`config.mk`:
```
export PLATFORM = ihp-sg13g2
export DESIGN_NAME = fifo_uart_tx
export DESIGN_NICKNAME = d
export VERILOG_FILES = /design/src/rtl/fifo_uart_tx.sv
export SDC_FILE = /design/constraint.sdc
export NUM_CORES = 1
export LEC_CHECK = 0
export BUFFER_PORTS_ARGS = -buffer_cell sg13g2_buf_2
export CAP_MARGIN = 20
export CORE_MARGIN = 20
export CORE_UTILIZATION = 56
export CTS_CLUSTER_SIZE = 4
export DETAILED_ROUTE_END_ITERATION = 10
export GPL_TIMING_DRIVEN = 1
export PLACE_DENSITY = 0.8
export SETUP_SLACK_MARGIN = 0.05
export SKIP_CTS_REPAIR_TIMING = 1
export SKIP_LAST_GASP = 1
export SLEW_MARGIN = 0
export SYNTH_ARGS = -nofsm -noshare
export SYNTH_HDL_FRONTEND = slang
export SYNTH_SLANG_ARGS = --single-unit
```
`constraint.sdc`:
```
create_clock -name rclk -period 1.44 [get_ports rclk]
set_clock_uncertainty 0.15 [all_clocks]
set_input_delay 0.072 -clock rclk [delete_from_list [all_inputs] [get_ports rclk]]
set_output_delay 0.072 -clock rclk [all_outputs]
set_load 0.005 [all_outputs]
```
`src/rtl/fifo_uart_tx.sv`:
```
// Drains first-word-fall-through FIFO words onto a UART line, least-significant byte first.
// Define FIFO_UART_TX_PARITY_EN to add an even-parity bit after each byte's data bits.
module fifo_uart_tx #(
    parameter int data_width   = 16,
    parameter int clks_per_bit = 434
) (
    input  logic                  rclk,
    input  logic                  rrst_n,
    input  logic [data_width-1:0] rdata,
    input  logic                  rempty,
    output logic                  rinc,
    output logic                  txd,
    output logic                  busy,
    output logic                  byte_done
);
    localparam int NBYTES = data_width / 8;
    localparam int BAUD_W = (clks_per_bit > 1) ? $clog2(clks_per_bit) : 1;
    localparam int BYTE_W = (NBYTES > 1) ? $clog2(NBYTES) : 1;
    localparam logic [BAUD_W-1:0] BAUD_LAST = BAUD_W'(clks_per_bit - 1);
    localparam logic [BYTE_W-1:0] BYTE_LAST = BYTE_W'(NBYTES - 1);

    typedef enum logic [2:0] {
        IDLE,
        START,
        DATA,
`ifdef FIFO_UART_TX_PARITY_EN
        PARITY,
`endif
        STOP
    } state_t;

    state_t                  state, state_n;
    logic [BAUD_W-1:0]       baud;
    logic [2:0]              bit_cnt;
    logic [BYTE_W-1:0]       byte_cnt;
    logic [data_width-1:0]   shreg;
    logic                    baud_last;
    logic                    last_byte;
`ifdef FIFO_UART_TX_PARITY_EN
    logic                    par;
`endif

    assign baud_last = (baud == BAUD_LAST);
    assign last_byte = (byte_cnt == BYTE_LAST);

    always_ff @(posedge rclk or negedge rrst_n) begin
        if (!rrst_n) state <= IDLE;
        else         state <= state_n;
    end

    // rinc is gated by reset so a non-empty FIFO is never popped while held in reset
    always_comb begin
        state_n   = state;
        rinc      = 1'b0;
        txd       = 1'b1;
        busy      = (state != IDLE);
        byte_done = 1'b0;
        case (state)
            IDLE: begin
                if (!rempty && rrst_n) begin
                    rinc    = 1'b1;
                    state_n = START;
                end
            end
            START: begin
                txd = 1'b0;
                if (baud_last) state_n = DATA;
            end
            DATA: begin
                txd = shreg[0];
`ifdef FIFO_UART_TX_PARITY_EN
                if (baud_last && bit_cnt == 3'd7) state_n = PARITY;
`else
                if (baud_last && bit_cnt == 3'd7) state_n = STOP;
`endif
            end
`ifdef FIFO_UART_TX_PARITY_EN
            PARITY: begin
                txd = par;
                if (baud_last) state_n = STOP;
            end
`endif
            STOP: begin
                if (baud_last) begin
                    byte_done = 1'b1;
                    state_n   = last_byte ? IDLE : START;
                end
            end
            default: state_n = IDLE;
        endcase
    end

    // Word shifts right one bit per data bit, so shreg[0] always holds the next bit on the wire
    always_ff @(posedge rclk or negedge rrst_n) begin
        if (!rrst_n) begin
            baud     <= '0;
            bit_cnt  <= '0;
            byte_cnt <= '0;
            shreg    <= '0;
`ifdef FIFO_UART_TX_PARITY_EN
            par      <= 1'b0;
`endif
        end else begin
            if (state == IDLE || baud_last) baud <= '0;
            else                            baud <= baud + BAUD_W'(1);
            case (state)
                IDLE: begin
                    bit_cnt  <= '0;
                    byte_cnt <= '0;
                    if (!rempty) shreg <= rdata;
                end
`ifdef FIFO_UART_TX_PARITY_EN
                START: if (baud_last) par <= ^shreg[7:0];
`endif
                DATA: begin
                    if (baud_last) begin
                        shreg   <= shreg >> 1;
                        bit_cnt <= bit_cnt + 3'd1;
                    end
                end
                STOP: begin
                    if (baud_last) byte_cnt <= last_byte ? '0 : byte_cnt + BYTE_W'(1);
                end
                default: ;
            endcase
        end
    end
endmodule

```
==> results of run 1 <==
## stage by stage
step	setup slack [ns]	util	power (mW)	hold slack [ns]
global route	0.0385	0.775	1.63	0.0231
global placement	0.164	0.662	1.13	0.102
finish	0.138	0.775	1.58	0.0363
floorplan	0.234	-	1.10	0.0176
detailed placement	0.0724	0.662	1.13	0.111
CTS	0.0305	0.692	1.56	-0.119
## cell families after synthesis
kind of cell	count (synthesis)	synth area share
and+or+nand+nor	66	0.206
DFF	31	0.555
buffers and inverters	29	0.0716
AOI/OAI and AO/OA	27	0.120
xor gates and xnor gates	9	0.0477
## worst reg2reg max path: stages (launching register included)
cell	delay [ns]
sg13g2_dfrbpq_1	0.23
sg13g2_inv_1	0.06
sg13g2_nor3_2	0.13
sg13g2_and4_1	0.22
sg13g2_nor2_2	0.08
sg13g2_buf_1	0.10
sg13g2_a221oi_1	0.17
## power breakdown
| group | switching, mW | internal, mW |
|---|---|---|
| logic | 0.0239 | 0.0411 |
| clock network | 0.199 | 0.230 |
| registers | 0.000613 | 1.09 |
| total | 0.224 | 1.36 |
## synth_stat cells, types with 2 or more instances
library cell / number
sg13g2_a221oi_1: 15
sg13g2_dfrbpq_1: 31
sg13g2_buf_1: 2
sg13g2_o21ai_1: 9
sg13g2_nor3_1: 2
sg13g2_nor2_2: 2
sg13g2_and2_1: 3
sg13g2_nand4_1: 2
sg13g2_inv_1: 23
sg13g2_nor2_1: 32
sg13g2_nand3_1: 5
sg13g2_a21oi_1: 2
sg13g2_nand2_1: 11
sg13g2_xor2_1: 3
sg13g2_xnor2_1: 6
sg13g2_nand2b_1: 3
sg13g2_buf_2: 2
sg13g2_nand2_2: 2
## final timing paths
check	from	endpoint	slack (ns)	cells past startpoint
min	rrst_n	state[0]	0.04	5
min reg2reg	shreg[11]	shreg[11]	0.16	2
min in group asynchronous	rrst_n	byte_cnt	0.09	2
max reg2reg	baud[0]	shreg[2]	0.14	6
max	baud[0]	shreg[2]	0.14	6
max in group asynchronous	rrst_n	shreg[3]	0.75	3
## cells in the final DEF, fill, tap and decap left out
| cell type | n |
|---|---|
| sg13g2_a21oi_1 | 2 |
| sg13g2_a221oi_1 | 15 |
| sg13g2_a22oi_1 | 1 |
| sg13g2_and2_1 | 2 |
| sg13g2_and2_2 | 1 |
| sg13g2_and4_1 | 1 |
| sg13g2_buf_1 | 23 |
| sg13g2_buf_2 | 22 |
| sg13g2_buf_4 | 10 |
| sg13g2_dfrbpq_1 | 30 |
| sg13g2_dfrbpq_2 | 1 |
| sg13g2_dlygate4sd3_1 | 17 |
| sg13g2_inv_1 | 24 |
| sg13g2_nand2_1 | 10 |
| sg13g2_nand2_2 | 3 |
| sg13g2_nand2b_1 | 3 |
| sg13g2_nand3_1 | 5 |
| sg13g2_nand4_1 | 2 |
| sg13g2_nor2_1 | 32 |
| sg13g2_nor2_2 | 2 |
| sg13g2_nor3_1 | 2 |
| sg13g2_nor3_2 | 1 |
| sg13g2_nor4_2 | 1 |
| sg13g2_o21ai_1 | 9 |
| sg13g2_or4_1 | 1 |
| sg13g2_xnor2_1 | 6 |
| sg13g2_xor2_1 | 3 |
## sequential cells by signal (all words and copies together) (netlist names)
register  count
baud          9
bit_cnt       3
shreg        16
byte_cnt      1
state         2
## metal layers
layer   GRT usage  part of all wire  vias up
Metal1          -                 -      704
Metal5          0                 0        -
Metal2      0.154              0.56      614
Metal4          0             0.048        0
Metal3     0.0874              0.40       41
## area by class of cell
type / count / area [um2]
clock buffer: 9 / 131
clock inverter: 1 / 5.44
fill: 166 / 1010
inverter: 23 / 125
multi-input combinational: 102 / 1030
sequential: 31 / 1520
timing repair buffer: 63 / 659
==> reports/summary.log, run 1 <==
INFO  outcome        status=finished clean
INFO  die            dieArea=12,100um2
INFO  setup_path     worst_ep_arrival_time=1.21ns
INFO  cts            h-tree-depth=3
INFO  route          first_iter_violations=76
INFO  cells_and_area finalNetCount=249
INFO  synth          fraction_of_synthesized_cell_area_taken_by_the_top_area_cell_type=0.555
INFO  cells_and_area layout-drive-gt1-share=0.179
INFO  cts            cts_buffers=9
INFO  synth          synth.net_count=181
INFO  global_routing global_route_wire_length_before_repair=7420um
INFO  worst_hold_path min-delay-path-class=primary input to flip-flop
INFO  cells_and_area post_layout_nonfiller_instances=229
INFO  route          avgViaCountPerCell=5.93
INFO  setup_path     critical-path-slowest-cell=sg13g2_dfrbpq_1
INFO  global_routing grt_overflow=0
INFO  synth          post_synth_num_cell_types=25
INFO  timing         setup_total_negative_slack=0ns
INFO  global_routing groute.usage.overall=0.0581
INFO  synth          synth_area=2740um2
INFO  cts            root_buffer=sg13g2_buf_4
INFO  timing         final.period_utilization=0.904
INFO  cts            clkLatencyLatePin=0.22ns
INFO  route          drt_first_pass_iters=4
INFO  synth          synth-seq-cells=31
INFO  setup_path     max_stage_delay=0.23ns
INFO  job            timing.max_cap.violations=0
INFO  cts            clkSinkCount=31
INFO  setup_path     worstSetupPathType=flip-flop to flip-flop
INFO  synth          yosysSeqAreaShare=0.555
INFO  timing         finalHoldViolations=0
INFO  route          metal2_wl=3030um
INFO  cells_and_area diodes=0
INFO  setup_path     timing.critical_path.cells=inv_1, nor3_2, and4_1, nor2_2, buf_1, a221oi_1
INFO  pwr            vdd.ir_drop.worst=3.60mV
INFO  die            std_cell_rows=17
INFO  placement      gp_congestion=0.507
INFO  synth          yosysWarningCount=1
INFO  route          final_antenna_net_count=0
INFO  route          metal3_wirelength=2150um
INFO  global_routing grt_start_max_net_pins=9
INFO  timing         fmax=768MHz
INFO  timing         tightest_slew=0.229ns
INFO  pwr            leakage_power_summed_over_all_cells=91.0nW
INFO  route          drc=0
INFO  timing         fanout_violations=0
INFO  synth          post_synth_inst_count=162
INFO  cts            tritoncts=built
INFO  setup_path     cp_max_fanout=6
INFO  cts            path_clk_slew=0.04ns
INFO  synth          synthFlopType=sg13g2_dfrbpq_1
INFO  placement      detailed_placement_hpwl=3590um
INFO  die            floorplan.core_area=4470um2
INFO  synth          synth.largest_area_cell=sg13g2_dfrbpq_1
INFO  global_routing grt_pass1_vias=1,221
INFO  placement      port_buffers=22
INFO  route          routed_wirelength=5450um
INFO  die            io-pin-count=23
INFO  cells_and_area final_cell_area=3470um2
INFO  cts            clock_tree.buffer_depth=2
INFO  synth          synth_area_per_cell=16.9um2
INFO  setup_path     setup.worst_path.end_class=flip-flop
INFO  timing         rsz_0062_raised_after_global_routing=no
INFO  timing         final_max_slew_viol_count=0
INFO  setup_path     path_buf_inv=2
INFO  timing         post-route-min-period=1.30ns
INFO  setup_path     critical_path.top_delay_family=simple AND/OR/NAND/NOR gates
INFO  timing         slew_headroom=0.909
INFO  global_routing antenna_found_initial=0
INFO  placement      post_dp_cell_area=2960um2
INFO  route          routed-wl-metal4=261um
INFO  route          wl_per_cell=23.8um
INFO  cells_and_area area_delta_synth_final=26.7%
INFO  setup_path     worstSetupStartpointType=flip-flop
INFO  pwr            powerDensity=457nW/um2
INFO  timing         setup_viol=0
INFO  die            fp.dieW=110um
INFO  route          vias_post_dr=1,359
INFO  setup_path     critPathRequiredTime=1.35ns
INFO  die            n_tap_cell=0
INFO  die            dieHeight=110um
INFO  die            start_util=0.612
INFO  placement      dp.cells=191
INFO  synth          leading_cell_types_by_total_area_after_synthesis=sg13g2_dfrbpq_1 56%, sg13g2_nor2_1 8.5%, sg13g2_a221oi_1 8.0%
(Power assumes the default switching activity.)
==> run 2, diff against run 1 <==
--- a/config.mk
+++ b/config.mk
@@ -8,11 +8,11 @@
 export BUFFER_PORTS_ARGS = -buffer_cell sg13g2_buf_2
 export CAP_MARGIN = 20
 export CORE_MARGIN = 20
-export CORE_UTILIZATION = 56
+export CORE_UTILIZATION = 28
 export CTS_CLUSTER_SIZE = 4
 export DETAILED_ROUTE_END_ITERATION = 10
 export GPL_TIMING_DRIVEN = 1
-export PLACE_DENSITY = 0.8
+export RECOVER_POWER = 50
 export SETUP_SLACK_MARGIN = 0.05
 export SKIP_CTS_REPAIR_TIMING = 1
 export SKIP_LAST_GASP = 1
==> run 2 against run 1 <==
  * Cell area fell by 1.8%
  * Utilization shrank 41 points
  * Highest routed layer unchanged
  * First-iteration DRC count decreased by 12%
  * Total power shrank 0.44%
  * Critical path type unchanged
  * Critical endpoint is now shreg[14]
  * Setup slack better by 0.016 ns
  * Register-to-register slack better by 0.02 ns
  * Critical path depth stayed put
  * Sequential power about the same
  * Final cell count shrank 3.5%
  * Clock power hardly changed
  * Clock-buffer cell count did not move
  * Die area grew 60%
==> reports/summary.log, run 2 (synthesis results as in run 1) <==
INFO  setup_path     critPathRequiredTime=1.38ns [+0.03 ns]
INFO  outcome        status=finished clean
INFO  timing         final.period_utilization=0.893 [-0.0112]
INFO  route          vias_post_dr=1,224 [-9.9%]
INFO  die            floorplan.core_area=9300um2 [+110%]
INFO  global_routing groute.usage.overall=0.0352 [-0.0229]
INFO  timing         fmax=778MHz [+1.3%]
INFO  cts            cts_buffers=9 [unchanged]
INFO  timing         slew_headroom=0.910 [+0.00162]
INFO  die            n_tap_cell=0 [unchanged]
INFO  timing         tightest_slew=0.225ns [-0.00405 ns]
INFO  setup_path     worstSetupPathType=flip-flop to flip-flop
INFO  route          final_antenna_net_count=0 [unchanged]
INFO  setup_path     critical-path-slowest-cell=sg13g2_dfrbpq_1
INFO  timing         setup_viol=0 [unchanged]
INFO  die            start_util=0.294 [-0.318]
INFO  pwr            power=1.58mW [-0.44%]
INFO  cells_and_area final_common_cell=sg13g2_nor2_1
INFO  setup_path     worst_ep_arrival_time=1.22ns [about the same]
INFO  timing         final_max_slew_viol_count=0 [unchanged]
INFO  global_routing grt_pass1_vias=1,256 [+2.9%]
INFO  global_routing grt_overflow=0 [unchanged]
INFO  cells_and_area post_layout_nonfiller_instances=221 [-3.5%]
INFO  job            timing.max_cap.violations=0 [unchanged]
INFO  global_routing antenna_found_initial=0 [unchanged]
INFO  die            dieArea=19,300um2 [+60%]
INFO  die            std_cell_rows=25 [+8]
INFO  global_routing global_route_wire_length_before_repair=7240um [-2.4%]
INFO  cells_and_area diodes=0 [unchanged]
INFO  placement      dp.cells=190 [-0.52%]
INFO  worst_hold_path min-delay-path-class=flip-flop to flip-flop
INFO  setup_path     path_buf_inv=3 [+1]
INFO  cts            tritoncts=built
INFO  timing         finalHoldViolations=0 [unchanged]
INFO  placement      gp_congestion=0.499 [-1.6%]
INFO  setup_path     worstSetupStartpointType=flip-flop
INFO  placement      port_buffers=22 [unchanged]
INFO  route          drc=0 [unchanged]
INFO  global_routing grt_start_max_net_pins=9 [unchanged]
INFO  cells_and_area largest-register=shreg
INFO  pwr            vdd.ir_drop.worst=2.89mV [-20%]
INFO  timing         rsz_0062_raised_after_global_routing=no
INFO  route          first_iter_violations=67 [-12%]
INFO  cts            clkLatencyLatePin=0.22ns [about the same]
INFO  route          drt_first_pass_iters=4 [unchanged]
INFO  cells_and_area area_delta_synth_final=24.5%
INFO  timing         post-route-min-period=1.29ns [-0.0161 ns]
INFO  setup_path     setup.worst_path.end_class=flip-flop
INFO  placement      preCtsSetupSlack=0.133ns [+0.0607 ns]
INFO  setup_path     cp_max_fanout=8 [+2]
INFO  cells_and_area largest_registers=shreg x16, baud x9, bit_cnt x3
INFO  die            fp.dieW=139um [+26%]
INFO  cells_and_area largest_reg_flops=16 [unchanged]
INFO  cts            h-tree-depth=3 [unchanged]
INFO  setup_path     crit_path_frequent_cell=sg13g2_buf_1
INFO  route          wl_per_cell=20.4um [-14%]
INFO  placement      detailed_placement_hpwl=3360um [-6.5%]
INFO  cts            clkSinkCount=31 [unchanged]
INFO  pwr            leakage_power_summed_over_all_cells=387nW [+330%]
INFO  pwr            powerDensity=463nW/um2 [+1.4%]
INFO  timing         setup_total_negative_slack=0ns [unchanged]
INFO  die            io-pin-count=23 [unchanged]
INFO  cells_and_area layout-drive-gt1-share=0.163 [-0.0161]
INFO  cts            root_buffer=sg13g2_buf_4
INFO  cts            path_clk_slew=0.04ns [about the same]
INFO  cells_and_area mostFrequentLayoutCells=33 x sg13g2_nor2_1, 31 x sg13g2_dfrbpq_1, 24 x sg13g2_inv_1
INFO  cells_and_area filler_cell_count=596 [+260%]
INFO  cts            clock_tree.buffer_depth=2 [unchanged]
INFO  cells_and_area final_core_utilization=0.366 [-0.409]
INFO  timing         postLayoutSetupSlackWorst=0.154ns [+0.0161 ns]
INFO  setup_path     critical_path.top_delay_family=simple AND/OR/NAND/NOR gates
INFO  setup_path     timing.critical_path.cells=inv_1, nor3_2, and4_1, buf_1, buf_1, a221oi_1
INFO  cells_and_area finalNetCount=241 [-3.2%]
INFO  die            dieHeight=139um [+26%]
INFO  route          routed_wirelength=4500um [-17%]
INFO  setup_path     max_stage_delay=0.24ns [about the same]
INFO  route          avgViaCountPerCell=5.54 [-6.7%]
INFO  timing         fanout_violations=0 [unchanged]
## run 2: cell count changes in the layout (fill, tap and decap cells not counted)
| cell | before | now |
|---|---|---|
| sg13g2_buf_1 | 23 | 16 |
| sg13g2_nand2_2 | 3 | 2 |
| sg13g2_nand2_1 | 10 | 11 |
| sg13g2_dfrbpq_1 | 30 | 31 |
| sg13g2_dlygate4sd3_1 | 17 | 18 |
| sg13g2_nor2_2 | 2 | 1 |
| sg13g2_buf_2 | 22 | 20 |
| sg13g2_nor2_1 | 32 | 33 |
| sg13g2_dfrbpq_2 | 1 | 0 |
## run 2: worst paths after layout
path / startpoint / end / slack, ns / cells after the start
max: baud[0] / shreg[14] / 0.15 / 6
min: shreg[1] / shreg[0] / 0.15 / 2
max reg2reg: baud[0] / shreg[14] / 0.15 / 6
min reg2reg: shreg[1] / shreg[0] / 0.15 / 2
max in group asynchronous: rrst_n / baud[7] / 0.34 / 4
min in group asynchronous: rrst_n / shreg[2] / 0.32 / 2
## run 2: stage by stage
| stage | cell area, um2 | hold WS (ns) |
|---|---|---|
| CTS | 3090 | -0.135 |
| floorplan | 2740 | 0.0176 |
| global placement | 2950 | 0.101 |
| global route | 3410 | 0.161 |
| detailed placement | 2950 | 0.0976 |
| finish | 3410 | 0.154 |
## run 2: routing by layer
layer / wire (um) / share of wire / track usage
Metal2: 2460 / 0.55 / 0.0808
Metal5: 0 / 0 / 0
Metal3: 2030 / 0.45 / 0.0620
Metal4: 19 / 0.0042 / 0
## run 2: worst min-delay path, delay by kind of cell (launching register included)
kind	cells	cell delay, ns
buffers and inverters	1	0.04
DFF	1	0.17
AOI/OAI and AO/OA	1	0.06
## run 2: power breakdown
group | switching (mW) | internal (mW) | total (mW)
logic | 0.0205 | 0.0414 | 0.0619
registers | 0.000412 | 1.09 | 1.09
clock network | 0.196 | 0.230 | 0.426
total | 0.217 | 1.36 | 1.58
## run 2: area by class of cell
type                            instances  area [um2]  area share
Clock buffer                            9         131      0.0384
Timing Repair Buffer                   55         606       0.178
Sequential cell                        31        1520       0.446
Clock inverter                          1        5.44     0.00160
Inverter                               23         125      0.0368
Multi-Input combinational cell        102        1020       0.299
